$ cat config.mk
export PLATFORM = asap7
export DESIGN_NAME = memp_sweep_ctrl
export DESIGN_NICKNAME = d
export VERILOG_FILES = /design/src/rtl/memp_sweep_ctrl.sv
export SDC_FILE = /design/constraint.sdc
export NUM_CORES = 1
export LEC_CHECK = 0
export BUFFER_PORTS_ARGS = -buffer_cell BUFx2_ASAP7_75t_R
export CAP_MARGIN = 0
export CORE_AREA = 1.5 1.5 45 45.2
export CORNER = BC
export DETAILED_ROUTE_END_ITERATION = 12
export DIE_AREA = 0 0 46.5 46.7
export PLACE_DENSITY = 0.33
export SLEW_MARGIN = 20
export SYNTH_ARGS = -nofsm -noshare
export SYNTH_HDL_FRONTEND = slang
export SYNTH_SLANG_ARGS = --single-unit
$ cat constraint.sdc
# times in ps, capacitances in fF
create_clock -name clk -period 960 [get_ports clk]
set_input_delay 192 -clock clk [delete_from_list [all_inputs] [get_ports clk]]
set_output_delay 192 -clock clk [all_outputs]
set_load 10 [all_outputs]
$ cat src/rtl/memp_sweep_ctrl.sv
// Sweep sequencer and write-port arbiter for an async-read / sync-write vector memory.
// Streams base..base+len-1 to a datapath, writes results back in order, then pulses finish.
module memp_sweep_ctrl #(
  parameter int no_of_units   = 8,
  parameter int element_width = 32,
  parameter int memory_height = 1000,
  parameter int address_width = $clog2(memory_height) + 1
) (
  input  logic                                 clk,
  input  logic                                 rst,
  input  logic                                 start,
  input  logic [address_width-1:0]             base_addr,
  input  logic [address_width-1:0]             sweep_len,
  input  logic                                 host_we,
  input  logic [address_width-1:0]             host_addr,
  input  logic [no_of_units*element_width-1:0] host_data,
  output logic                                 host_ready,
  output logic [address_width-1:0]             mem_read_address,
  input  logic [no_of_units*element_width-1:0] mem_output,
  output logic                                 mem_write_enable,
  output logic [address_width-1:0]             mem_write_address,
  output logic [no_of_units*element_width-1:0] mem_input_data,
  output logic                                 out_valid,
  output logic [no_of_units*element_width-1:0] out_data,
  input  logic                                 out_ready,
  input  logic                                 wb_valid,
  input  logic [no_of_units*element_width-1:0] wb_data,
  output logic                                 busy,
  output logic                                 finish,
  output logic                                 error
);

  localparam int AW = address_width;
  localparam int CW = address_width + 1;

  typedef enum logic [1:0] {IDLE, SWEEP, DRAIN, DONE} state_t;

  state_t          state_q, state_d;
  logic [CW-1:0]   rd_cnt_q, rd_cnt_d;
  logic [CW-1:0]   wb_cnt_q, wb_cnt_d;
  logic [AW-1:0]   base_q, base_d;
  logic [AW-1:0]   len_q, len_d;
  logic            error_q, error_d;

  logic [CW-1:0]   len_ext;
  logic [CW-1:0]   end_addr;

  assign len_ext  = {1'b0, len_q};
  assign end_addr = {1'b0, base_addr} + {1'b0, sweep_len} - CW'(1);
  assign out_data = mem_output;
  assign error    = error_q;
  assign busy     = (state_q != IDLE);

  always_comb begin
    // NOTE: every output and next-state value gets a default here so no path leaves a latch.
    state_d           = state_q;
    rd_cnt_d          = rd_cnt_q;
    wb_cnt_d          = wb_cnt_q;
    base_d            = base_q;
    len_d             = len_q;
    error_d           = error_q;
    host_ready        = 1'b0;
    out_valid         = 1'b0;
    finish            = 1'b0;
    mem_read_address  = base_q + rd_cnt_q[AW-1:0];
    mem_write_enable  = 1'b0;
    mem_write_address = base_q + wb_cnt_q[AW-1:0];
    mem_input_data    = wb_data;

    case (state_q)
      IDLE: begin
        host_ready        = 1'b1;
        mem_write_enable  = host_we;
        mem_write_address = host_addr;
        mem_input_data    = host_data;
        if (start) begin
          base_d   = base_addr;
          len_d    = sweep_len;
          rd_cnt_d = '0;
          wb_cnt_d = '0;
          error_d  = 1'b0;
          if (sweep_len == '0)                    state_d = DONE;
          else if (end_addr > CW'(memory_height)) error_d = 1'b1;
          else                                    state_d = SWEEP;
        end
      end
      SWEEP, DRAIN: begin
        out_valid = (state_q == SWEEP) && (rd_cnt_q < len_ext);
        if (out_valid && out_ready) rd_cnt_d = rd_cnt_q + CW'(1);
        // A result is only legal for a word already handed out, so the write always trails the read.
        if (wb_valid) begin
          if (wb_cnt_q < rd_cnt_q) begin
            mem_write_enable = 1'b1;
            wb_cnt_d         = wb_cnt_q + CW'(1);
          end else begin
            error_d = 1'b1;
          end
        end
        if (wb_cnt_d == len_ext)      state_d = DONE;
        else if (rd_cnt_d == len_ext) state_d = DRAIN;
      end
      DONE: begin
        finish  = 1'b1;
        state_d = IDLE;
      end
      default: state_d = IDLE;
    endcase

    // Reset aborts immediately: nothing may be committed on the reset edge.
    if (rst) mem_write_enable = 1'b0;
  end

  always_ff @(posedge clk) begin
    if (rst) begin
      state_q  <= IDLE;
      rd_cnt_q <= '0;
      wb_cnt_q <= '0;
      base_q   <= '0;
      len_q    <= '0;
      error_q  <= 1'b0;
    end else begin
      // NOTE: sequential state uses non-blocking assignments so all registers update together.
      state_q  <= state_d;
      rd_cnt_q <= rd_cnt_d;
      wb_cnt_q <= wb_cnt_d;
      base_q   <= base_d;
      len_q    <= len_d;
      error_q  <= error_d;
    end
  end

endmodule

Word-level counts from Yosys, hierarchy flattened
Cells that the tools add are included.
- add/subtract/negate cells: 6
- magnitude comparators: 3
- equality and inequality tests: 10
- multiplexer cells: 29
- reduce and logical (&&, ||, !) cells: 11
- operators with widths (kind ; count):
    $mux W256 ; 1
    $mux W12 ; 6
    $pmux W12 S2 ; 2
    $add A12 B1 Y12 const B ; 2
    $eq A12 B11 Y1 ; 2
    $add A11 B11 Y11 ; 2
    $add A11 B11 Y12 ; 1
    $gt A12 B10 Y1 const B ; 1
    $lt A12 B11 Y1 ; 1
    $lt A12 B12 Y1 ; 1
    $sub A12 B1 Y12 const B ; 1
    $logic_not A11 Y1 ; 1
    $mux W1 ; 11
    $mux W11 ; 1
    $mux W2 ; 5
    $ne A2 B2 Y1 const B ; 3
    $ne A3 B3 Y1 const B ; 2
    $pmux W2 S3 ; 1
    $eq A2 B2 Y1 const B ; 2
    $pmux W1 S2 ; 2
    $reduce_and A2 Y1 ; 2
    $reduce_and A4 Y1 ; 1
    $reduce_bool A2 Y1 ; 2
    $reduce_and A3 Y1 ; 1
    other kinds (4) ; 5
- bits in registers: 49
- input bits: 807
- logic and storage cells: 65

Depth between registers and ports, before layout
Gate-level depths: netlist (run 1).
- depth in word-level cells: 9
- gate-level depth with buffers: 15
- gate-level depth less buffers: 14

Least setup slack after synthesis (run 1)
OpenSTA, ideal clock, no wires.
- path kind: flip-flop to output port
- from: reg rd_cnt_q[1]
- to: out mem_read_address[7]
- data arrival time: 350.1 ps
- path slack: 417.9 ps
- stages on the path, launching flop included: 11
- path through: DFFHQNx1 > BUFx2 > INVx1 > FAx1 > INVx1 > FAx1 > MAJx2 > MAJx2 > MAJx2 > MAJx2 > FAx1
- longest elaborated chain between the ends: 1
- ends and longest elaborated chain (what ; RTL line ; text):
    start, declared ; 39 ; logic [CW-1:0] rd_cnt_q, rd_cnt_d;
    start signal, assigned ; 124 ; rd_cnt_q <= rd_cnt_d;
    $add A11 B11 Y11 ; 65 ; mem_read_address = base_q + rd_cnt_q[AW-1:0];
    end, declared ; 18 ; output logic [address_width-1:0] mem_read_address,
Every way passes these cells.

Final worst setup path (run 1)
- from: reg state_q[1]
- to: out mem_write_enable
- longest elaborated chain between the ends: 4
- elaborated cells on any way between the ends: 6
- classes of those cells: eq/ne: 2; mux: 2; reduce/logical: 2
- ends and longest elaborated chain (what ; RTL line ; text):
    start, declared ; 38 ; state_t state_q, state_d;
    start signal, assigned ; 123 ; state_q <= state_d;
    $eq A2 B1 Y1 / $eq A2 B2 Y1 (equally long branches) ; 70 ; case (state_q)
    $reduce_or A2 Y1 ; 70 ;
    $pmux W1 S2 (*) ; 70 ;
    $mux W1 (*) ; 110 ; if (rst) mem_write_enable = 1'b0;
    end, declared ; 20 ; output logic mem_write_enable,
Every way passes the cells marked *; elsewhere a longest branch is shown, timed or not.

==> results of run 1 <==
path summary, 6_finish.rpt:
path	startpoint	to	slack, ps	cells past startpoint
setup / recovery	state_q[1]$_SDFFE_PP0P_	mem_write_enable	319	6
setup reg to reg	state_q[1]$_SDFFE_PP0P_	rd_cnt_q[3]$_SDFFE_PP0P_	449	7
hold / removal	rd_cnt_q[11]$_SDFFE_PP0P_	rd_cnt_q[11]$_SDFFE_PP0P_	55	2
hold reg to reg	rd_cnt_q[11]$_SDFFE_PP0P_	rd_cnt_q[11]$_SDFFE_PP0P_	55	2
registers in the layout, summed over array words and instances (netlist names):
name and count:
base_q 11, error 1, len_q 11, rd_cnt_q 12, state_q 2, wb_cnt_q 12
cell type report:
type / instances / share of cell area
sequential: 49 / 0.0717
clock buffer: 7 / 0.0108
tap: 403 / 0.0587
clock inverter: 1 / 0.000364
inverter: 66 / 0.0152
timing repair buffer: 847 / 0.314
multi-input combinational: 1035 / 0.529
cells in the final DEF, fill, tap and decap left out, types with 4 or more instances in the layout:
| cell type | synthesis | routed |
|---|---|---|
| BUFx2 | 382 | 834 |
| AO21x1 | 295 | 295 |
| AND3x1 | 280 | 280 |
| INVx1 | 61 | 61 |
| XNOR2x2 | 54 | 54 |
| DFFHQNx1 | 49 | 47 |
| OR3x1 | 38 | 38 |
| OA211x2 | 37 | 37 |
| OA21x2 | 35 | 35 |
| XOR2x2 | 34 | 34 |
| NOR2x1 | 31 | 31 |
| NAND2x1 | 32 | 31 |
| AND2x2 | 27 | 27 |
| MAJx2 | 24 | 24 |
| OR2x2 | 22 | 22 |
| OR4x1 | 13 | 13 |
| AND4x1 | 13 | 13 |
| AO22x1 | 12 | 12 |
| AOI21x1 | 12 | 12 |
| AOI211x1 | 8 | 8 |
| AOI22x1 | 8 | 8 |
| AND5x1 | 8 | 8 |
| BUFx16f | 0 | 8 |
| FAx1 | 7 | 7 |
| AO221x1 | 6 | 6 |
| OAI21x1 | 6 | 6 |
| OR5x1 | 6 | 6 |
| NAND3x1 | 6 | 6 |
| BUFx3 | 5 | 6 |
| INVx2 | 4 | 4 |
| NOR3x1 | 4 | 4 |
| OA31x2 | 4 | 4 |
| BUFx6f | 2 | 4 |
per-layer routing:
metal / GRT usage / up-vias
M5: 0.0390 / 252
M3: 0.116 / 1439
M1: - / 6050
M2: 0.138 / 9249
M7: 0 / -
M6: 0.0136 / 10
M4: 0.0566 / 719
cell usage after synthesis, types with 4 or more instances:
library cell,n
NAND3x1,6
OR5x1,6
AOI211x1,8
INVx2,4
NOR2x1,31
OA31x2,4
AND2x2,27
DFFHQNx1,49
XNOR2x2,54
OA211x2,37
AO22x1,12
AOI22x1,8
XOR2x2,34
OR4x1,13
AO221x1,6
OAI21x1,6
NOR3x1,4
OR3x1,38
AND5x1,8
INVx1,61
FAx1,7
OR2x2,22
BUFx2,382
AND3x1,280
MAJx2,24
NAND2x1,32
OA21x2,35
AOI21x1,12
BUFx3,5
AO21x1,295
AND4x1,13
power by group through the flow:
stage	Sequential (mW)	Clock (mW)	Combinational [mW]
final	0.0987	0.0994	0.749
after global routing	0.0996	0.103	0.776
after detailed placement	0.101	0	0.756
after floorplan	0.0903	0	0.658
after global placement	0.101	0	0.759
after CTS	0.0992	0.101	0.758
stage by stage:
step                setup slack [ps]  hold slack (ps)
floorplan                        418             49.8
global placement                 361             55.6
detailed placement               360             54.5
CTS                              321             54.9
global route                     295             57.6
finish                           319             54.6
worst min-delay path, stage by stage (launching register included):
cell and delay [ps]:
DFFHQNx1 47, OR3x1 14, INVx1 5
cell families (layout without fill, tap and decap cells):
kind of cell	Yosys count	count (layout)
adders and majority gates	31	31
AOI/OAI and AO/OA	431	431
DFF	49	49
xor gates and xnor gates	90	90
and+or+nand+nor	483	483
buffers and inverters	457	921
==> flow_metrics.env, run 1 <==
export IMPL_top_layer="M7"
export IMPL_pwr_share_clk=0.105
export IMPL_cts_tree="done"
export IMPL_yosysTopAreaCell="BUFx2"
export IMPL_seqCellArea_um2=14.3
export IMPL_synth_comb_area_leader="simple AND/OR/NAND/NOR gates"
export IMPL_cts_hold_buf=0
export IMPL_wl_m3_um=5100
export IMPL_grt_setup_unrepaired="false"
export IMPL_grt_pass1_vias=15900
export IMPL_final_cells=2408
export IMPL_cts_resized=0
export IMPL_die_x_um=46.5
export IMPL_yosysWarningCount=1
export IMPL_wl_per_cell_um=5.73
export IMPL_crit_arrival_ps=449
export IMPL_worst_slew_pin_slew_ps=203
export IMPL_via_per_inst=7.36
export IMPL_p_int_mw=0.414
export IMPL_grt_pass1_wl_um=16700
export IMPL_firstDrtPassIters=4
export IMPL_finalClockSkew_ps=3.59
export IMPL_required_ps=768
export IMPL_seq_power_share=0.104
export IMPL_cts_htree_levels=2
export IMPL_hold_path_class="reg2reg"
export IMPL_ir_worst_vdd_mv=1.83
export IMPL_cp_start_kind="register"
export IMPL_ys_seq_elements=49
export IMPL_drive_above_1_share=0.553
export IMPL_p_comb_frac=0.791
export IMPL_critPathBufInv=3
export IMPL_timing_fmax_ghz=1.56
export IMPL_yosys_area_share_simple=0.288
export IMPL_cts_root_buf="BUFx16f"
export IMPL_seq_area_frac_synth=0.0939
export IMPL_fin_tns_setup_ps=0
export IMPL_criticalPathCategory="reg2out"
export IMPL_cts_inserted_buffers=5
export IMPL_status="finished clean"
export IMPL_routed_wl_um=13800
export IMPL_hpwl_um=12300
export IMPL_wl_m4_um=2190
export IMPL_max_stage_delay_ps=96
export IMPL_num_rows=161
export IMPL_slew_violations=0
export IMPL_yosys_area_top_type_share=0.183
export IMPL_drc=0
export IMPL_ys_top_cells_by_area="BUFx2 18%, AO21x1 17%, AND3x1 16%"
export IMPL_slew_headroom=0.364
export IMPL_async_reset_ff_frac=0
export IMPL_fin_area_um2=200
export IMPL_ys_flop_type="DFFHQNx1"
export IMPL_initialDrtViolationCount=364
export IMPL_synth_compound_area_frac=0.283
export IMPL_power_density_nw_per_um2=4730
export IMPL_layout_nets=2818
export IMPL_io_pins=1347
export IMPL_die_area_um2=2170
export IMPL_syn2layout_area_growth_pct=31.5
export IMPL_clk_pin_slew_worst_paths_ps=14
export IMPL_syn_cell_area_um2=152
export IMPL_syn_instance_count=1541
export IMPL_fin_util=0.106
export IMPL_multi_input_area_um2=106
export IMPL_crit_chain="NAND2x2 > BUFx3 > INVx1 > AO22x1 > AND2x2 > BUFx2"
export IMPL_cts_buffer_depth=2
export IMPL_placed_area_um2=197
export IMPL_setup_viol=0
export IMPL_post_cts_setup_buffers=0
export IMPL_portBuffers=834
export IMPL_gr_total_overflow=0
export IMPL_cp_top_family="buffers and inverters"
export IMPL_synth_area_per_cell_um2=0.0988
export IMPL_maxCapViolCount=0
export IMPL_gr_usage_all_layers=0.0713
export IMPL_design_core_area_um2=1890
export IMPL_grt_max_degree=110
export IMPL_cp_slowest_cell="DFFHQNx3"
export IMPL_gp_congestion=0.634
export IMPL_place_inst=2397
export IMPL_fillers=7628
export IMPL_diodes=0
export IMPL_p_sw_frac=0.563
export IMPL_clock_latency_ps=35
export IMPL_synth_adder_area_share=0.0301
export IMPL_postRouteAntennaNets=0
export IMPL_path_max_fanout=66
export IMPL_finalCritPeriodShare=0.668
export IMPL_switchingPower_mw=0.533
export IMPL_power_total_mw=0.947
export IMPL_synth_xor_area_frac=0.0950
export IMPL_synth_cell_types=43
export IMPL_final_hold_viol_count=0
export IMPL_cp_end_kind="output pin"
export IMPL_vias=17700
export IMPL_synth_nets=2355
export IMPL_initial_core_util=0.0805
export IMPL_die_h_um=46.7
export IMPL_routedLengthm2_um=4840
export IMPL_fin_crit_ps=641
export IMPL_cts_sinks=49
export IMPL_p_leak_nw=131
Note: power is estimated with default switching activity, not from simulation.
==> run 2, diff against run 1 <==
- CORE_AREA: 1.5 1.5 45 45.2 -> 1.5 1.5 44.7 44.9
- DIE_AREA: 0 0 46.5 46.7 -> 0 0 46.2 46.4
- PLACE_DENSITY: 0.33 -> 0.34
- clock period: 960 -> 520 ps (I/O delays scaled with it)
==> run 2 against run 1 <==
  * First-iteration DRC count rose by 4.1%
  * Clock power rose by 66%
  * Utilization rose by 0.17 points
  * Final area rose by 0.20%
  * Hold slack improved by 1.1 ps
  * Total power rose by 84%
  * Combinational power rose by 87%
  * Critical path depth rose by 8
  * Sequential share of layout area barely moved
  * Register-to-register slack got worse by 320 ps
  * Critical path type unchanged
  * Final cell count rose by 0.46%
  * Worst setup slack got worse by 290 ps
==> flow_metrics.env, run 2 (synthesized netlist as in run 1, its figures left out) <==
export IMPL_ir_worst_vdd_mv=1.98
export IMPL_firstDrtPassIters=4
export IMPL_gr_usage_all_layers=0.0746
export IMPL_p_sw_frac=0.575
export IMPL_finalCritPeriodShare=0.954
export IMPL_fin_crit_ps=496
export IMPL_cts_buffer_depth=2
export IMPL_syn2layout_area_growth_pct=31.8
export IMPL_placed_area_um2=199
export IMPL_setup_viol=0
export IMPL_pre_cts_ws_ps=45.5
export IMPL_routed_wl_um=14200
export IMPL_p_comb_frac=0.803
export IMPL_grt_pass1_wl_um=17200
export IMPL_power_total_mw=1.74
export IMPL_wl_per_cell_um=5.86
export IMPL_drive_above_1_share=0.556
export IMPL_design_core_area_um2=1860
export IMPL_place_inst=2410
export IMPL_crit_arrival_ps=392
export IMPL_cts_tree="done"
export IMPL_fin_area_um2=201
export IMPL_cts_root_buf="BUFx16f"
export IMPL_p_leak_nw=131
export IMPL_fillers=7594
export IMPL_maxCapViolCount=0
export IMPL_die_h_um=46.4
export IMPL_cts_hold_buf=0
export IMPL_gr_total_overflow=0
export IMPL_final_common_cell="BUFx2"
export IMPL_cp_start_kind="register"
export IMPL_grt_setup_unrepaired="false"
export IMPL_diodes=0
export IMPL_clk_pin_slew_worst_paths_ps=13
export IMPL_pwr_share_clk=0.095
export IMPL_grt_pass1_vias=15600
export IMPL_criticalPathCategory="reg2out"
export IMPL_cts_sinks=49
export IMPL_postRouteAntennaNets=0
export IMPL_required_ps=416
export IMPL_final_cell_mix="834 x BUFx2, 295 x AO21x1, 280 x AND3x1, 60 x INVx1, 54 x XNOR2x2"
export IMPL_num_rows=160
export IMPL_cp_end_kind="output pin"
export IMPL_worst_slew_pin_slew_ps=206
export IMPL_drc=0
export IMPL_path_max_fanout=7
export IMPL_initialDrtViolationCount=379
export IMPL_layout_nets=2831
export IMPL_cts_htree_levels=2
export IMPL_power_density_nw_per_um2=8680
export IMPL_io_pins=1347
export IMPL_slew_violations=0
export IMPL_vias=17900
export IMPL_timing_fmax_ghz=2.02
export IMPL_die_x_um=46.2
export IMPL_p_int_mw=0.739
export IMPL_hold_worst_slack_ps=55.6
export IMPL_setup_slack_ps=23.8
export IMPL_grt_max_degree=97
export IMPL_final_hold_viol_count=0
export IMPL_finalClockSkew_ps=3.43
export IMPL_initial_core_util=0.0816
export IMPL_via_per_inst=7.41
export IMPL_seq_power_share=0.102
export IMPL_hpwl_um=12700
export IMPL_cts_inserted_buffers=5
export IMPL_fin_util=0.108
export IMPL_portBuffers=834
export IMPL_status="finished clean"
export IMPL_switchingPower_mw=1.00
export IMPL_clock_latency_ps=36
export IMPL_gp_congestion=0.616
export IMPL_die_area_um2=2140
export IMPL_reg_top3="rd_cnt_q x12, wb_cnt_q x12"
export IMPL_fin_tns_setup_ps=0
export IMPL_final_cells=2419
export IMPL_slew_headroom=0.355
export IMPL_hold_path_class="reg2reg"
[run 2: routing by layer]
metal | vias to the layer above | GRT usage | wire (um)
M1 | 6076 | - | -
M2 | 9390 | 0.153 | 5250
M3 | 1486 | 0.110 | 4890
M4 | 738 | 0.0600 | 2250
M5 | 232 | 0.0460 | 1560
M6 | 10 | 0.0113 | 214
M7 | - | 0 | 1
[run 2: timing repair]
| item | 4_1_cts | 5_1_grt |
|---|---|---|
| setup buffers | 0 | 1 |
| endpoints found under the setup margin | 0 | 1 |
| resized for setup | 0 | 2 |
| endpoints found under the hold margin | 0 | 0 |
[run 2: final timing paths]
check	from	to	cells past startpoint	slack [ps]
max	rd_cnt_q[1]$_SDFFE_PP0P_	mem_read_address[10]	14	24
max reg2reg	rd_cnt_q[5]$_SDFFE_PP0P_	state_q[0]$_SDFFE_PP0P_	10	129
min reg2reg	rd_cnt_q[11]$_SDFFE_PP0P_	rd_cnt_q[11]$_SDFFE_PP0P_	2	56
min	rd_cnt_q[11]$_SDFFE_PP0P_	rd_cnt_q[11]$_SDFFE_PP0P_	2	56
[run 2: final cells by class]
type | instances | area (um^2) | area share
inverters | 66 | 3.06 | 0.0153
multi-input cells | 1035 | 106 | 0.528
well taps | 401 | 11.7 | 0.0583
clock buffers | 6 | 1.72 | 0.00858
clock inverters | 2 | 0.219 | 0.00109
repair buffers | 860 | 63.6 | 0.317
flip-flops and latches | 49 | 14.4 | 0.0716
[run 2: worst max-delay path, cell delays in order (launching register included)]
cell,delay (ps)
DFFHQNx2,55
INVx2,18
FAx1,15
INVx1,13
FAx1,20
MAJx2,25
MAJx2,22
MAJx2,21
MAJx2,23
FAx1,32
INVx1,14
MAJx2,23
MAJx2,20
XNOR2x2,22
BUFx2,27
[run 2: power by group through the flow]
stage | clock [mW] | combinational (mW) | sequential [mW]
finish | 0.165 | 1.40 | 0.178
global route | 0.170 | 1.45 | 0.180
CTS | 0.166 | 1.41 | 0.179
detailed placement | 0 | 1.41 | 0.184
global placement | 0 | 1.42 | 0.184
floorplan | 0 | 1.21 | 0.167
==> run 3, diff against run 2 <==
- CELL_PAD_IN_SITES_DETAIL_PLACEMENT: default -> 1
- CELL_PAD_IN_SITES_GLOBAL_PLACEMENT: default -> 1
- CORE_AREA: 1.5 1.5 44.7 44.9 -> 1.5 1.5 45.1 45.3
- CTS_BUF_LIST: default -> BUFx2_ASAP7_75t_R BUFx4_ASAP7_75t_R BUFx8_ASAP7_75t_R
- DIE_AREA: 0 0 46.2 46.4 -> 0 0 46.6 46.8
- PLACE_DENSITY: 0.34 -> 0.43
==> run 3 against run 2 <==
  * First-iteration DRC count rose by 20%
  * Sequential power is essentially flat
  * Routed wire length down 3.5%
  * Final area down 0.62%
  * Register-to-register slack about the same
  * Total power fell by 3.1%
  * Fmax fell by 0.35%
  * Global-route usage is 0.42 points lower
  * Flip-flop and latch count unchanged
  * Worst setup slack got worse by 1.7 ps
  * Largest cell class unchanged
==> flow_metrics.env, run 3 (synthesized netlist as in run 1, its figures left out) <==
export IMPL_status="finished clean"
export IMPL_clock_latency_ps=41
export IMPL_grt_max_degree=91
export IMPL_die_area_um2=2180
export IMPL_criticalPathCategory="reg2out"
export IMPL_cts_hold_buf=0
export IMPL_reg2reg_depth=12
export IMPL_design_core_area_um2=1890
export IMPL_required_ps=416
export IMPL_die_x_um=46.6
export IMPL_final_common_cell="BUFx2"
export IMPL_cts_root_buf="BUFx8"
export IMPL_cts_sinks=49
export IMPL_via_per_inst=7.45
export IMPL_crit_arrival_ps=394
export IMPL_final_hold_viol_count=0
export IMPL_cp_end_kind="output pin"
export IMPL_cp_start_kind="register"
export IMPL_maxCapViolCount=0
export IMPL_min_to="rd_cnt_q[11]$_SDFFE_PP0P_"
export IMPL_gr_total_overflow=0
export IMPL_diodes=0
export IMPL_r2r_slack_ps=130
export IMPL_syn2layout_area_growth_pct=31.0
export IMPL_routed_wl_um=13700
export IMPL_fin_tns_setup_ps=0
export IMPL_cts_buffer_depth=2
export IMPL_initial_core_util=0.0803
export IMPL_portBuffers=834
export IMPL_gr_usage_all_layers=0.0704
export IMPL_grt_pass1_wl_um=16600
export IMPL_hold_path_class="reg2reg"
export IMPL_p_leak_nw=129
export IMPL_fin_crit_ps=498
export IMPL_pwr_share_clk=0.065
export IMPL_path_max_fanout=7
export IMPL_hpwl_um=12200
export IMPL_die_h_um=46.8
export IMPL_grt_setup_unrepaired="false"
export IMPL_num_rows=161
export IMPL_finalCritPeriodShare=0.958
export IMPL_layout_nets=2825
export IMPL_worst_slew_pin_slew_ps=247
export IMPL_slew_headroom=0.228
export IMPL_worstHoldStart="rd_cnt_q[11]$_SDFFE_PP0P_"
export IMPL_drc=0
export IMPL_wl_per_cell_um=5.66
export IMPL_initialDrtViolationCount=456
export IMPL_drive_above_1_share=0.554
export IMPL_cts_inserted_buffers=5
export IMPL_io_pins=1347
export IMPL_cts_tree="done"
export IMPL_final_cell_mix="835 x BUFx2, 295 x AO21x1, 280 x AND3x1, 61 x INVx1, 54 x XNOR2x2"
export IMPL_vias=18000
export IMPL_timing_fmax_ghz=2.01
export IMPL_r2r_end="state_q[0]$_SDFFE_PP0P_"
export IMPL_cts_htree_levels=2
export IMPL_ir_worst_vdd_mv=1.93
export IMPL_clk_pin_slew_worst_paths_ps=14
export IMPL_p_sw_frac=0.584
export IMPL_post_cts_setup_buffers=0
export IMPL_grt_pass1_vias=16200
export IMPL_min_path_cells=2
export IMPL_postRouteAntennaNets=0
export IMPL_firstDrtPassIters=4
export IMPL_fin_util=0.105
export IMPL_reg_top3="rd_cnt_q x12, wb_cnt_q x12"
export IMPL_power_density_nw_per_um2=8460
export IMPL_gp_congestion=0.621
export IMPL_setup_viol=0
export IMPL_p_comb_frac=0.828
export IMPL_rr_startpoint="wb_cnt_q[6]$_SDFFE_PP0P_"
export IMPL_finalClockSkew_ps=4.13
export IMPL_switchingPower_mw=0.986
export IMPL_p_int_mw=0.701
export IMPL_slew_violations=0
export IMPL_cts_resized=0
export IMPL_seq_power_share=0.107
[run 3: power by group through the flow]
stage	sequential (mW)	combinational [mW]	clock [mW]
CTS	0.182	1.40	0.111
global route	0.183	1.44	0.116
detailed placement	0.187	1.40	0
floorplan	0.167	1.21	0
finish	0.181	1.40	0.110
global placement	0.187	1.40	0
[run 3: layer usage]
layer / track usage / vias to the layer above / wire (um) / share of wire
M1: - / 6063 / - / -
M2: 0.137 / 9388 / 4840 / 0.35
M3: 0.115 / 1524 / 5130 / 0.38
M4: 0.0520 / 790 / 2070 / 0.15
M5: 0.0429 / 206 / 1450 / 0.11
M6: 0.00908 / 20 / 165 / 0.012
M7: 0.000830 / - / 20 / 0.0015
[run 3: worst max-delay path by stage]
stage,cells past startpoint,to,slack (ps),startpoint
2_1_floorplan,10,mem_read_address[7],66,rd_cnt_q[1]$_SDFFE_PP0P_
3_3_place_gp,14,mem_read_address[10],60,rd_cnt_q[1]$_SDFFE_PP0P_
3_5_place_dp,14,mem_read_address[10],61,rd_cnt_q[1]$_SDFFE_PP0P_
4_1_cts,14,mem_read_address[10],16,rd_cnt_q[1]$_SDFFE_PP0P_
5_1_grt,14,mem_read_address[10],2,rd_cnt_q[1]$_SDFFE_PP0P_
6_report,14,mem_read_address[10],22,rd_cnt_q[1]$_SDFFE_PP0P_
[run 3: metrics by stage]
stage	total power [mW]	cells	cell area, um^2	hold slack, ps	setup WS, ps
2_1_floorplan	1.38	1541	152	49.8	65.9
3_3_place_gp	1.59	2407	198	53.1	60.4
3_5_place_dp	1.59	2407	198	53.1	60.5
4_1_cts	1.70	2415	199	53.4	16.1
5_1_grt	1.74	2415	199	55.4	2.26
6_report	1.69	2415	199	53.2	22.1
[run 3: layout make-up]
cell class                 instances  area (um^2)
multi-input combinational       1035          106
clock buffer                       7         1.12
clock inverter                     1       0.0729
tap                              403         11.8
inverter                          66         3.05
timing repair buffer             854         63.1
fill                            8276         1690
sequential                        49         14.3
[run 3: critical path: stages, from the launching register on]
cell and delay [ps]:
DFFHQNx1 53, INVx1 28, FAx1 17, INVx1 13, FAx1 20, MAJx2 26
MAJx2 23, MAJx2 21, MAJx2 25, FAx1 24, INVx1 13, MAJx2 22
MAJx2 20, XNOR2x2 20, BUFx2 25
